### config.mk
export PLATFORM = asap7
export DESIGN_NAME = adder_sequencer
export DESIGN_NICKNAME = d
export VERILOG_FILES = /design/src/rtl/adder_sequencer.sv
export SDC_FILE = /design/constraint.sdc
export NUM_CORES = 1
export LEC_CHECK = 0
export ABC_AREA = 0
export BUFFER_PORTS_ARGS = -buffer_cell BUFx2_ASAP7_75t_R
export CORE_MARGIN = 1
export CORE_UTILIZATION = 30
export CORNER = WC
export DETAILED_ROUTE_END_ITERATION = 6
export PLACE_DENSITY = 0.6
export SLEW_MARGIN = 40
export SYNTH_ARGS = -nofsm -noshare
export SYNTH_HDL_FRONTEND = slang
export SYNTH_SLANG_ARGS = --single-unit
### constraint.sdc
# times in ps, capacitances in fF
create_clock -name clk -period 780 [get_ports clk]
set_input_delay 0 -clock clk [delete_from_list [all_inputs] [get_ports clk]]
set_output_delay 0 -clock clk [all_outputs]
set_load 3 [all_outputs]
### src/rtl/adder_sequencer.sv
// Nibble-serial adder: one 4-bit slice is reused over NIB cycles to form a W-bit sum.
// state | meaning
// IDLE  | waiting for an operation (in_ready high)
// RUN   | one nibble added per cycle, idx selects the nibble
// DONE  | result presented until out_ready
module adder_sequencer #(
   parameter int NIB = 4
) (
   input  logic              clk,
   input  logic              rst,
   input  logic              in_valid,
   output logic              in_ready,
   input  logic [4*NIB-1:0]  in_a,
   input  logic [4*NIB-1:0]  in_b,
   input  logic              in_cin,
   output logic              out_valid,
   input  logic              out_ready,
   output logic [4*NIB-1:0]  out_sum,
   output logic              out_carry,
   output logic              busy
);

   localparam int W  = 4 * NIB;
   localparam int IW = $clog2(NIB);

   typedef enum logic [1:0] {
      IDLE = 2'd0,
      RUN  = 2'd1,
      DONE = 2'd2
   } state_t;

   state_t          state_q, state_d;
   logic [W-1:0]    a_q, a_d;
   logic [W-1:0]    b_q, b_d;
   logic [W-1:0]    sum_q, sum_d;
   logic            carry_q, carry_d;
   logic [IW-1:0]   idx_q, idx_d;

   logic [3:0]      nib_a, nib_b, nib_s;
   logic            nib_c;

   assign nib_a = a_q[4*idx_q +: 4];
   assign nib_b = b_q[4*idx_q +: 4];
   assign {nib_c, nib_s} = {1'b0, nib_a} + {1'b0, nib_b} + {4'b0000, carry_q};

   always_comb begin
      state_d = state_q;
      a_d     = a_q;
      b_d     = b_q;
      sum_d   = sum_q;
      carry_d = carry_q;
      idx_d   = idx_q;
      case (state_q)
         IDLE: begin
            if (in_valid) begin
               a_d     = in_a;
               b_d     = in_b;
               carry_d = in_cin;
               idx_d   = '0;
               state_d = RUN;
            end
         end
         RUN: begin
            sum_d[4*idx_q +: 4] = nib_s;
            carry_d             = nib_c;
            if (idx_q == IW'(NIB - 1)) begin
               idx_d   = '0;
               state_d = DONE;
            end else begin
               idx_d = idx_q + 1'b1;
            end
         end
         DONE: begin
            if (out_ready) begin
               state_d = IDLE;
            end
         end
         default: state_d = IDLE;
      endcase
   end

   always_ff @(posedge clk) begin
      if (rst) begin
         state_q <= IDLE;
         sum_q   <= '0;
         carry_q <= 1'b0;
         idx_q   <= '0;
      end else begin
         state_q <= state_d;
         sum_q   <= sum_d;
         carry_q <= carry_d;
         idx_q   <= idx_d;
      end
   end

   // Operands are only read after an accept has loaded them, so no reset.
   always_ff @(posedge clk) begin
      a_q <= a_d;
      b_q <= b_d;
   end

   assign in_ready  = (state_q == IDLE);
   assign out_valid = (state_q == DONE);
   assign busy      = (state_q != IDLE);
   assign out_sum   = sum_q;
   assign out_carry = carry_q;

endmodule

==> results list, run 1 <==
- The library cell used most frequently in the layout, excluding fill and tap cells, is BUFx2_ASAP7_75t_R.
- Setup violations remaining at the end of the flow were counted as 0.
- Depth of the worst hold-timing path: 4
- With fillers left out, the area of the finished cells amounts to 51.1 um2.
* Final wirelength: 781 um
* Via count of the first global-routing pass: 2993
- The HPWL after detailed placement is 553 um.
* Crit path cell chain: INVx2, AO21x1, OR2x2, OA21x2, FAx1, INVx1, FAx1, OR2x2, AO221x1, AO32x1, BUFx2
- For this run, the register share of the synthesized area comes to 39.8%.
- Layout area overhead: 31.6%
- In this run the number of H-tree levels came out at 2.
- Number of distinct library cells after synthesis: 30
- Avg WL per Cell: 1.46 um
* Total placed instance area: 42.7 um2
- For this run, the detailed router's first-pass iteration total came to 3.
- 57 I/O pins were placed.
- The initialized floorplan defines 41 standard-cell rows.
- Buffers placed on the I/O ports in this run total 56.
- Post-route setup TNS: 0 ps
* Hold Crit Class: input pin to flip-flop
* Remaining routing DRC violations: 0
- Mean instance size in the synthesized netlist: 0.124 um2
- Die width: 13.4 um
- Number of diodes added for antenna fixing: 0
* Pin count of the biggest net entering global routing: 30
- Number of logic stages on the critical path including buffering: 11
- PD cells: 3280 nW/um2
- Leak pwr: 0.609 uW
- Kind of capture point of the worst setup path: flip-flop
- Number of warning messages in the yosys log: 1
- Achievable Freq: 1.63 GHz
* Slew @ Worst Pin: 181 ps
- Global-route wire length before repair: 1320 um
- Global routing finished with a remaining overflow of 0.
- VDD sags by at most 0.000905 V.
- Vias per inst: 5.57
- Clock slew seen by the registers of the worst setup and hold paths: 45 ps
- When the netlist entered floorplanning its net count stood at 352.
- The worst setup path is of the flip-flop to flip-flop kind.
- TritonCTS built the clock tree.
* Post-Syn Area: 38.9 um2
* Vias post-DR: 2982
* Number of sinks on the clock net: 53
- Slack of the worst reg-to-reg path: 167 ps
- The number of endpoints with negative hold slack in the final report came to 0.
- Buffers and inverters on the worst path: 3
- Placeable core area: 126 um2
* Commonest cells after routing, fill and taps aside: BUFx2_ASAP7_75t_R (161), DFFHQNx1_ASAP7_75t_R (52), AO21x1_ASAP7_75t_R (43)
- The floorplan step set the die height to 13.4 um.
- The count of nets left with antenna violations once routing finished came out at 0.
- Final estimated routing congestion in global placement: 0.534
* Register bit count reported by yosys: 53
* Post-layout min period: 613 ps
- Peak fanout along the critical path: 20
- The die covers 179 um2.
* Critical path's largest stage delay: 143 ps
* Count of routing violations after the opening detailed-route iteration: 75
- Cell at the root of the clock tree: BUFx4_ASAP7_75t_R
- For the worst-skew pair, the clock arrives at the later sink with an insertion delay of 88 ps.
- Delay-heaviest family, CP: compound AO/OA/AOI/OAI gates
- Net total in the final layout: 491
- Worst reg2reg path depth: 11
- Global router's overall resource usage: 5.62%
* Number of buffers created by CTS: 5
- The flow ran to the end, and the final reports show no timing, DRC or antenna violations.
- Number of gates resized after cts: 0
- Clk_skew: 7.50 ps
* Worst-path cell with the longest stage delay: DFFHQNx2_ASAP7_75t_R
* Setup repair after global routing missed its margin: false
- Number of max-capacitance violations reported: 0
- Of the cells placed in the final design, the portion with a size suffix greater than 1 is 47.0%.
* Initial standard-cell utilization of the core: 31.0%
- Of the available clock period, the critical path in the final layout requires 78.6%.
- STA classifies the critical path startpoint as a flip-flop.
* Worst hold slack: 2.07 ps
- Max-slew violations: 0
- After technology mapping, the gate count stands at 313.
- The clock passes through at most 2 buffers.
- Data arrives at the worst endpoint at 686 ps.
- Required time at the worst-slack endpoint: 853 ps
* Remaining max-slew budget at the tightest pin: 43.5%
flip-flops by register name (all words and copies together) (netlist names):
name and cells:
a_q 16, b_q 16, idx_q 2, out_carry 1, out_sum 16, state_q 2
kinds of logic (layout without fill, tap and decap cells):
| group | count (synthesis) | after routing | synth area share (%) |
|---|---|---|---|
| and+or+nand+nor | 111 | 111 | 26.0 |
| AOI/OAI and AO/OA | 77 | 77 | 20.0 |
| buffers and inverters | 67 | 207 | 11.9 |
| DFF | 53 | 53 | 39.8 |
| xor gates and xnor gates | 3 | 3 | 1.28 |
| adders and majority gates | 2 | 2 | 1.05 |
worst reg2reg max path, delay by kind of cell, from the launching register on:
family | cells | stage delay [ps]
simple gates | 2 | 81
fa+ha+maj | 2 | 105
buf+inv | 3 | 125
flops | 1 | 143
compound gates | 4 | 145
final cells by class:
cell class / instances / area (um2)
clock buffer: 6 / 0.627
clock inverter: 2 / 0.219
fill: 643 / 74.4
inverter: 34 / 1.50
multi-input combinational: 193 / 18.8
sequential: 53 / 15.5
tap: 82 / 2.39
timing repair buffer: 165 / 12.1
Yosys cell counts:
master,n,area (um2)
NOR2x1_ASAP7_75t_R,41,3.59
AOI21x1_ASAP7_75t_R,1,0.117
INVx1_ASAP7_75t_R,33,1.44
AO221x1_ASAP7_75t_R,1,0.146
BUFx3_ASAP7_75t_R,2,0.175
AND3x1_ASAP7_75t_R,18,1.57
AO22x1_ASAP7_75t_R,1,0.131
OR3x1_ASAP7_75t_R,11,0.962
NAND2x1_ASAP7_75t_R,20,1.75
AO21x2_ASAP7_75t_R,1,0.102
XNOR2x1_ASAP7_75t_R,1,0.175
OR2x2_ASAP7_75t_R,5,0.437
AND2x2_ASAP7_75t_R,5,0.437
AOI211x1_ASAP7_75t_R,1,0.175
OA22x2_ASAP7_75t_R,1,0.146
OA21x2_ASAP7_75t_R,4,0.408
INVx2_ASAP7_75t_R,1,0.0583
OA211x2_ASAP7_75t_R,20,2.33
FAx1_ASAP7_75t_R,2,0.408
BUFx6f_ASAP7_75t_R,4,0.583
OR4x1_ASAP7_75t_R,6,0.612
NOR3x1_ASAP7_75t_R,4,0.642
AO32x1_ASAP7_75t_R,1,0.117
OAI21x1_ASAP7_75t_R,3,0.350
AND4x1_ASAP7_75t_R,1,0.102
AO21x1_ASAP7_75t_R,43,3.76
XNOR2x2_ASAP7_75t_R,2,0.321
DFFHQNx1_ASAP7_75t_R,53,15.5
BUFx2_ASAP7_75t_R,25,1.82
BUFx12f_ASAP7_75t_R,2,0.525
metrics by stage:
stage	cells	utilization (%)	setup slack, ps	total power [uW]
after detailed placement	423	34.0	182	126
after floorplan	313	-	186	121
after global routing	535	40.7	145	174
final	535	40.7	167	168
after global placement	421	33.9	196	125
after CTS	534	40.7	167	168
per-layer routing:
layer	up-vias	global-route usage, %	routed length, um	part of all wire (%)
M1	1295	-	-	-
M2	1544	13.2	340	44
M3	118	10.6	360	46
M4	25	2.25	58	7.4
M5	0	1.47	22	2.8
M6	0	0	0	0
M7	-	0	0	0
final timing paths:
path	end	startpoint
min reg2reg	out_sum[2]$_SDFFE_PP0P_	out_sum[2]$_SDFFE_PP0P_
min	state_q[1]$_SDFFE_PP0P_	rst
max	out_carry$_SDFFE_PP0P_	idx_q[1]$_SDFFE_PP0P_
max reg2reg	out_carry$_SDFFE_PP0P_	idx_q[1]$_SDFFE_PP0P_
timing repair:
action | 4_1_cts | 5_1_grt
setup buffers | 0 | 0
hold buffers | 103 | 1
endpoints found under the hold margin | 37 | 1
report_power, final:
group | leakage [uW] | total, uW | internal (uW) | switching, uW
clock | 0.0140 | 34.0 | 12.5 | 21.5
combinational | 0.443 | 54.7 | 29.2 | 25.0
sequential | 0.152 | 78.9 | 73.0 | 5.78
total | 0.609 | 168 | 115 | 52.4
Note: power is estimated with default switching activity, not from simulation.
==> inputs of run 2 (changes only) <==
- ABC_AREA: 0 -> 1
- PLACE_DENSITY: 0.6 -> 0.62
- clock period: 780 -> 494 ps (I/O delays scaled with it)
==> results list, run 2 <==
- Share of the synthesized area in compound gates (AO/OA/AOI/OAI): 25.4%
* Clock slew seen by the registers of the worst setup and hold paths: 47 ps
- For this design the ratio of total power to cell area is 5130 nW/um2.
* Crit path cell chain: OR3x1, OA211x2, FAx1, INVx1, FAx1, NAND3x1, NOR2x1, OAI21x1, AOI21x1
* Biggest area contributors in the synthesized netlist: DFFHQNx1_ASAP7_75t_R (39%), NOR2x1_ASAP7_75t_R (10%), AO21x1_ASAP7_75t_R (9.1%)
* Remaining routing DRC violations: 0
- Simple-gate portion of the synthesized area: 21.7%
* Post-layout min period: 497 ps
- Critical path's largest stage delay: 138 ps
* Height of the chip: 13.5 um
- Post-route setup TNS: -3.10 ps
* Final wirelength: 744 um
* GR Overflow Total: 0
- Leaving out fill and tap cells, the most frequent cell in the layout is BUFx2_ASAP7_75t_R.
- The commonest cells after synthesis are DFFHQNx1_ASAP7_75t_R (53), INVx1_ASAP7_75t_R (51), NOR2x1_ASAP7_75t_R (46).
* Avg WL per Cell: 1.32 um
- The critical path is of the flip-flop to flip-flop type.
- Global-route wire length before repair: 1270 um
* Depth of the worst hold-timing path: 6
* Net total in the final layout: 518
- Final worst-path cycle share: 101%
- Port buffering added 56 buffers.
* Max-slew violations: 0
- Post-route ant nets: 0
- Peak fanout along the critical path: 7
- Via count of the first global-routing pass: 3034
- For the pin with the worst max-slew slack, the measured transition is 130 ps.
* Clk_skew: 6.99 ps
- After technology mapping, the gate count stands at 313.
* Largest family of logic cells by synthesized area: compound AO/OA/AOI/OAI gates
* Post-synth top area share: 39.3%
- Post-synthesis xor/xnor area fraction: 0.852%
- In this run the power spent charging and discharging nets is 90.6 uW.
- Number of sinks on the clock net: 53
- The cell that appears most often on the critical path is FAx1_ASAP7_75t_R.
* Adder and majority cell fraction of the synthesized area: 1.04%
- Across all register-to-register paths, the minimum setup slack is -3 ps.
* Commonest cells after routing, fill and taps aside: BUFx2_ASAP7_75t_R (171), DFFHQNx1_ASAP7_75t_R (52), INVx1_ASAP7_75t_R (51)
- After synthesis, flip-flops and latches occupy 39.3% of the total area.
- Largest buffer count on any clock path: 2
* Placeable core area: 129 um2
* Worst voltage drop across the vdd grid: 0.00215 V
- Initial standard-cell utilization of the core: 30.5%
* Number of buffers created by CTS: 5
- Final estimated routing congestion in global placement: 0.521
* Library cell occupying the most area in the post-synthesis netlist: DFFHQNx1_ASAP7_75t_R
* Post-Syn Area: 39.4 um2
* Final core occ: 41.6%
- STA classifies the critical path startpoint as a flip-flop.
* Setup-violating endpoint count in the final report: 1
- The synthesized design contains 53 register bits.
- Switching power share of the total: 32.9%
- The most used flip-flop cell after synthesis is DFFHQNx1_ASAP7_75t_R.
* Delay-heaviest family, CP: flip-flops
- The share of total power dissipated in combinational logic is 35.1%.
- Hold Crit Class: input pin to flip-flop
- Data on the critical path arrives at its endpoint at 561 ps.
* Global router's overall resource usage: 5.33%
- Number of max-capacitance violations reported: 0
- Setup repair after global routing could not meet its margin everywhere.
* H-tree levels: 2
* Kind of capture point of the worst setup path: flip-flop
- Minimum setup slack in the final design: -3.10 ps
- For the worst-skew pair, the clock arrives at the later sink with an insertion delay of 86 ps.
* Die width: 13.5 um
- Synthesized netlist net count: 352
- Summed over all nets, the half-perimeter wirelength after detailed placement is 563 um.
- Registers are responsible for 45.4% of the overall power.
- Proportion of register bits with asynchronous set or reset after synthesis: 0%
- In this run the number of cells on the critical path is 9.
- Dividing the detail-routed via count by the number of cells gives 5.22.
- In this run the tightest slew margin relative to its limit is 59.5%.
- Clock network fraction of total power: 19.5%
- The post-route netlist has 49.2% of its cells at a drive strength greater than 1.
- Entering global routing, the biggest net connects 37 pins.
* Power after layout: 276 uW
- Die footprint: 181 um2
- Required time at the worst-slack endpoint: 557 ps
* Worst reg2reg path depth: 9
- Achievable Freq: 2.01 GHz
- Number of placement rows: 42
* First-pass iteration count of the detailed router: 4
- Count of routing violations after the opening detailed-route iteration: 40
- Worst-path cell with the longest stage delay: DFFHQNx2_ASAP7_75t_R
- TritonCTS built the clock tree.
- Most frequently used cell type in the post-synthesis netlist: DFFHQNx1_ASAP7_75t_R
- Number of warning messages in the yosys log: 1
- The routed layout has 2942 vias.
- The internal power of the cells totals 184 uW.
- Buffers and inverters on the worst path: 1
- The analysis attributes to cell leakage a power of 0.646 uW.
- Number of distinct library cells after synthesis: 25
- The area growth from synthesis to layout is 36.6%.
- Number of diodes added for antenna fixing: 0
* I/O pins: 57
* Run status: finished, violations left
- Final Hold Fails: 0
- Violations in the final reports: negative setup slack
- After synthesis, the mean cell area works out to 0.126 um2.
- The tree is rooted in a BUFx4_ASAP7_75t_R.
## run 2: power groups by stage
stage	Sequential (uW)	Clock [uW]	Combinational [uW]
final	125	53.7	96.7
after global routing	126	57.2	102
after CTS	125	54.7	96.6
after detailed placement	129	0	78.3
after global placement	129	0	77.7
after floorplan	128	0	68.2
## run 2: final timing paths
check                                                end                startpoint
worst max-delay path              out_carry$_SDFFE_PP0P_     idx_q[0]$_SDFFE_PP0P_
worst min-delay path              out_carry$_SDFFE_PP0P_                  in_valid
worst max register to register    out_carry$_SDFFE_PP0P_     idx_q[0]$_SDFFE_PP0P_
worst min register to register  out_sum[10]$_SDFFE_PP0P_  out_sum[10]$_SDFFE_PP0P_
## run 2: layout make-up
cell class	count	area [um2]
clock buffer	7	0.744
clock inverter	1	0.117
fill	683	75.5
inverter	55	2.60
multi-input combinational	188	19.4
sequential	53	15.5
tap	84	2.45
timing repair buffer	176	13.0
## run 2: logic make-up (layout without fill, tap and decap cells)
logic type	count (synthesis)	count (layout)
and+or+nand+nor	87	87
buffers and inverters	72	239
adders and majority gates	2	2
xor gates and xnor gates	2	2
AOI/OAI and AO/OA	97	97
DFF	53	53
## run 2: timing repair
action | in CTS | in global routing
pin swaps | 11 | 9
endpoints found under the setup margin | 13 | 13
hold endpoints to repair | 42 | 1
setup buffers | 1 | 0
hold buffers | 101 | 3
resized for setup | 2 | 0
## run 2: worst register-to-register path, stage delays in order (launching register included)
cell and delay [ps]:
DFFHQNx2_ASAP7_75t_R 138, OR3x1_ASAP7_75t_R 56, OA211x2_ASAP7_75t_R 62, FAx1_ASAP7_75t_R 36, INVx1_ASAP7_75t_R 32, FAx1_ASAP7_75t_R 52
NAND3x1_ASAP7_75t_R 40, NOR2x1_ASAP7_75t_R 25, OAI21x1_ASAP7_75t_R 17, AOI21x1_ASAP7_75t_R 18
## run 2: through the flow
step	setup WS (ps)	cells	area, um2	hold WS [ps]
after floorplan	-42.8	313	39.4	12.7
after global placement	-21.3	451	45.2	38.2
after detailed placement	-29.4	451	45.2	38.5
after CTS	-5.92	561	53.5	-31.0
after global routing	-21.0	564	53.8	14.5
final	-3.10	564	53.8	15.2
## run 2: metal layers
layer  track usage (%)  wire length, um  up-vias
M7                   0                0        -
M6                   0                0        0
M5                1.28               20        0
M4                1.91               43       28
M3                10.7              355       91
M2                12.0              324     1518
M1                   -                -     1305
==> inputs of run 3 (changes only) <==
- ABC_AREA: 1 -> not set
==> results list, run 3 (synthesized netlist as in run 1, its figures left out) <==
- Run status: finished, violations left
* Violations in the final reports: negative hold slack, negative setup slack
- Crit path cell chain: AND2x2, AO21x1, OR2x2, OA21x2, FAx1, INVx1, FAx1, BUFx3, XNOR2x2, AO21x1
* Non-filler cells in the finished layout: 556
- In the routed layout, each cell is associated on average with a via count of 5.56.
* Number of placement rows: 41
* Relative contribution of combinational cells to total power: 32.2%
- Wires add up to 786 um.
- Achievable Freq: 1.88 GHz
- Avg WL per Cell: 1.41 um
- Summed over all nets, the switching power comes to 84.0 uW.
- The largest single stage delay on the critical path is 122 ps.
- Final worst-path cycle share: 107%
- The worst register-to-register path has a depth of 10.
* Power after layout: 290 uW
- Internal power: 205 uW
- Via count of the first global-routing pass: 3118
* Slack of the worst reg-to-reg path: -37 ps
- Summed over all cells, the static leakage comes to 0.659 uW.
* Required time at the worst-slack endpoint: 581 ps
* Critical Path Source Type: flip-flop
- Vias post-DR: 3091
- At the pin with the least slew margin, the transition time is 177 ps.
* Count of routing violations after the opening detailed-route iteration: 67
* Placed wire-length estimate: 554 um
- PD cells: 5430 nW/um2
- Delay-heaviest family, CP: flip-flops
* Most common cell after layout, fill and taps aside: BUFx2_ASAP7_75t_R
- Setup repair after global routing missed its margin: true
- The worst register-to-register path ends at out_sum[2]$_SDFFE_PP0P_.
- Number of inserted filler cells in the final layout: 661
- The path with the worst hold slack has its endpoint at state_q[1]$_SDFFE_PP0P_.
- Worst voltage drop across the vdd grid: 0.00156 V
- In this run the horizontal extent of the chip is 13.4 um.
- The critical path runs through a total of 10 cells.
- After layout, the minimum clock period comes to 531 ps.
- Number of diodes added for antenna fixing: 0
- The count of buffers added on input and output ports is 56.
- Cell at the root of the clock tree: BUFx4_ASAP7_75t_R
* Minimum setup slack in the final design: -37.0 ps
* Startpoint of the worst hold path: rst
- For the worst setup path, the data arrival time is 618 ps.
- The count of nets left with antenna violations once routing finished came out at 0.
- In this run, flip-flops and latches consume 42.7% of the power.
* Setup-violating endpoint count in the final report: 13
- Height of the chip: 13.4 um
- For this design the top-level I/O count stands at 57.
- Clock-pin slew was measured on the worst setup and hold paths at 47 ps.
- Placeable core area: 126 um2
- At the end of routability-driven placement, the weighted congestion stood at 0.525.
- Clock tree synthesis inserted a total of 5 buffers.
- Number of sinks on the clock net: 53
* Depth of the worst hold-timing path: 4
- Worst-path cell with the longest stage delay: DFFHQNx2_ASAP7_75t_R
* Global router's overall resource usage: 5.49%
* Die footprint: 179 um2
- Insertion delay to the later sink of the worst-skew pair: 88 ps
- Along the worst path, the maximum fanout reaches 6.
- In the layout the commonest cells are BUFx2_ASAP7_75t_R (176), DFFHQNx1_ASAP7_75t_R (52), AO21x1_ASAP7_75t_R (43).
* Layout cell share with drive strength beyond 1: 49.6%
- Area of all sequential standard cells: 15.5 um2
* Net total in the final layout: 512
- The number of endpoints with negative hold slack in the final report is 1.
- Worst r2r src: idx_q[1]$_SDFFE_PP0P_
- H-tree levels: 2
* Pin count of the biggest net entering global routing: 24
* Hold Crit Class: input pin to flip-flop
* Largest buffer count on any clock path: 2
- Of the total power, the share spent switching nets is 29.0%.
* Multi-input logic area: 18.8 um2
* Buffers and inverters on the worst path: 2
- GR Overflow Total: 0
* Clk_skew: 6.64 ps
- TritonCTS built the clock tree.
* Kind of capture point of the worst setup path: flip-flop
* Remaining max-slew budget at the tightest pin: 44.6%
- The initial utilization of the core area, before any placement, comes to 31.0%.
- First-pass iteration count of the detailed router: 3
- Max-slew violations: 0
* Clock network fraction of total power: 25.1%
- Number of max-capacitance violations reported: 0
- The number of placed instances, taps included, is 437.
- In the routed design, unresolved DRC markers number 0.
* Worst hold slack: -2.49 ps
* Worst setup path category: flip-flop to flip-flop
- Global-route wire length before repair: 1300 um
* Layout area overhead: 37.4%
-- run 3: final cells by class --
cell class	count	share of cell area (%)
multi-input cells	193	35.3
flip-flops and latches	53	29.0
repair buffers	186	26.1
well taps	82	4.48
inverters	34	2.81
clock buffers	7	2.16
clock inverters	1	0.218
-- run 3: how the worst max path moves through the flow --
stage,from,end,slack [ps]
global placement,idx_q[1]$_SDFFE_PP0P_,out_sum[9]$_SDFFE_PP0P_,-44
global route,idx_q[1]$_SDFFE_PP0P_,out_sum[10]$_SDFFE_PP0P_,-57
CTS,idx_q[1]$_SDFFE_PP0P_,out_sum[2]$_SDFFE_PP0P_,-39
detailed placement,idx_q[1]$_SDFFE_PP0P_,out_sum[13]$_SDFFE_PP0P_,-59
finish,idx_q[1]$_SDFFE_PP0P_,out_sum[2]$_SDFFE_PP0P_,-37
floorplan,idx_q[1]$_SDFFE_PP0P_,out_carry$_SDFFE_PP0P_,-95
-- run 3: through the flow --
stage / worst slack (ps) / utilization, % / TNS (ps) / hold WS, ps / area, um2
global route: -56.9 / 42.5 / -590 / 1.57 / 53.4
global placement: -43.8 / 34.9 / -496 / 38.2 / 43.9
floorplan: -94.9 / - / -895 / 12.7 / 38.9
CTS: -39.1 / 42.2 / -355 / -28.1 / 53.0
detailed placement: -58.7 / 34.9 / -613 / 38.5 / 43.9
finish: -37.0 / 42.5 / -329 / -2.49 / 53.4
-- run 3: repair_timing --
item                                    4_1_cts  5_1_grt
pin swaps                                     7        0
hold endpoints to repair                     37        2
hold buffers                                102        4
endpoints found under the setup margin       13       13
resized for setup                             5        1
setup buffers                                 3        0
-- run 3: power by group through the flow --
stage | logic, uW | clock network, uW | registers [uW]
2_1_floorplan | 64.5 | 0 | 127
3_3_place_gp | 73.4 | 0 | 128
3_5_place_dp | 73.8 | 0 | 128
4_1_cts | 92.1 | 73.0 | 124
5_1_grt | 98.0 | 76.4 | 125
6_report | 93.2 | 72.8 | 124
-- run 3: layer usage --
metal  wire (um)  part of all wire, %  GRT usage (%)  up-vias
M1             -                    -              -     1338
M2           322                   41           11.6     1611
M3           381                   48           11.2      115
M4            52                  6.6           2.34       27
M5            29                  3.7           1.61        0
M6             0                    0              0        0
M7             0                    0              0        -
-- run 3: worst min-delay path, stage by stage --
cell,delay [ps]
BUFx2_ASAP7_75t_R,19
BUFx2_ASAP7_75t_R,45
AOI21x1_ASAP7_75t_R,20
BUFx2_ASAP7_75t_R,27
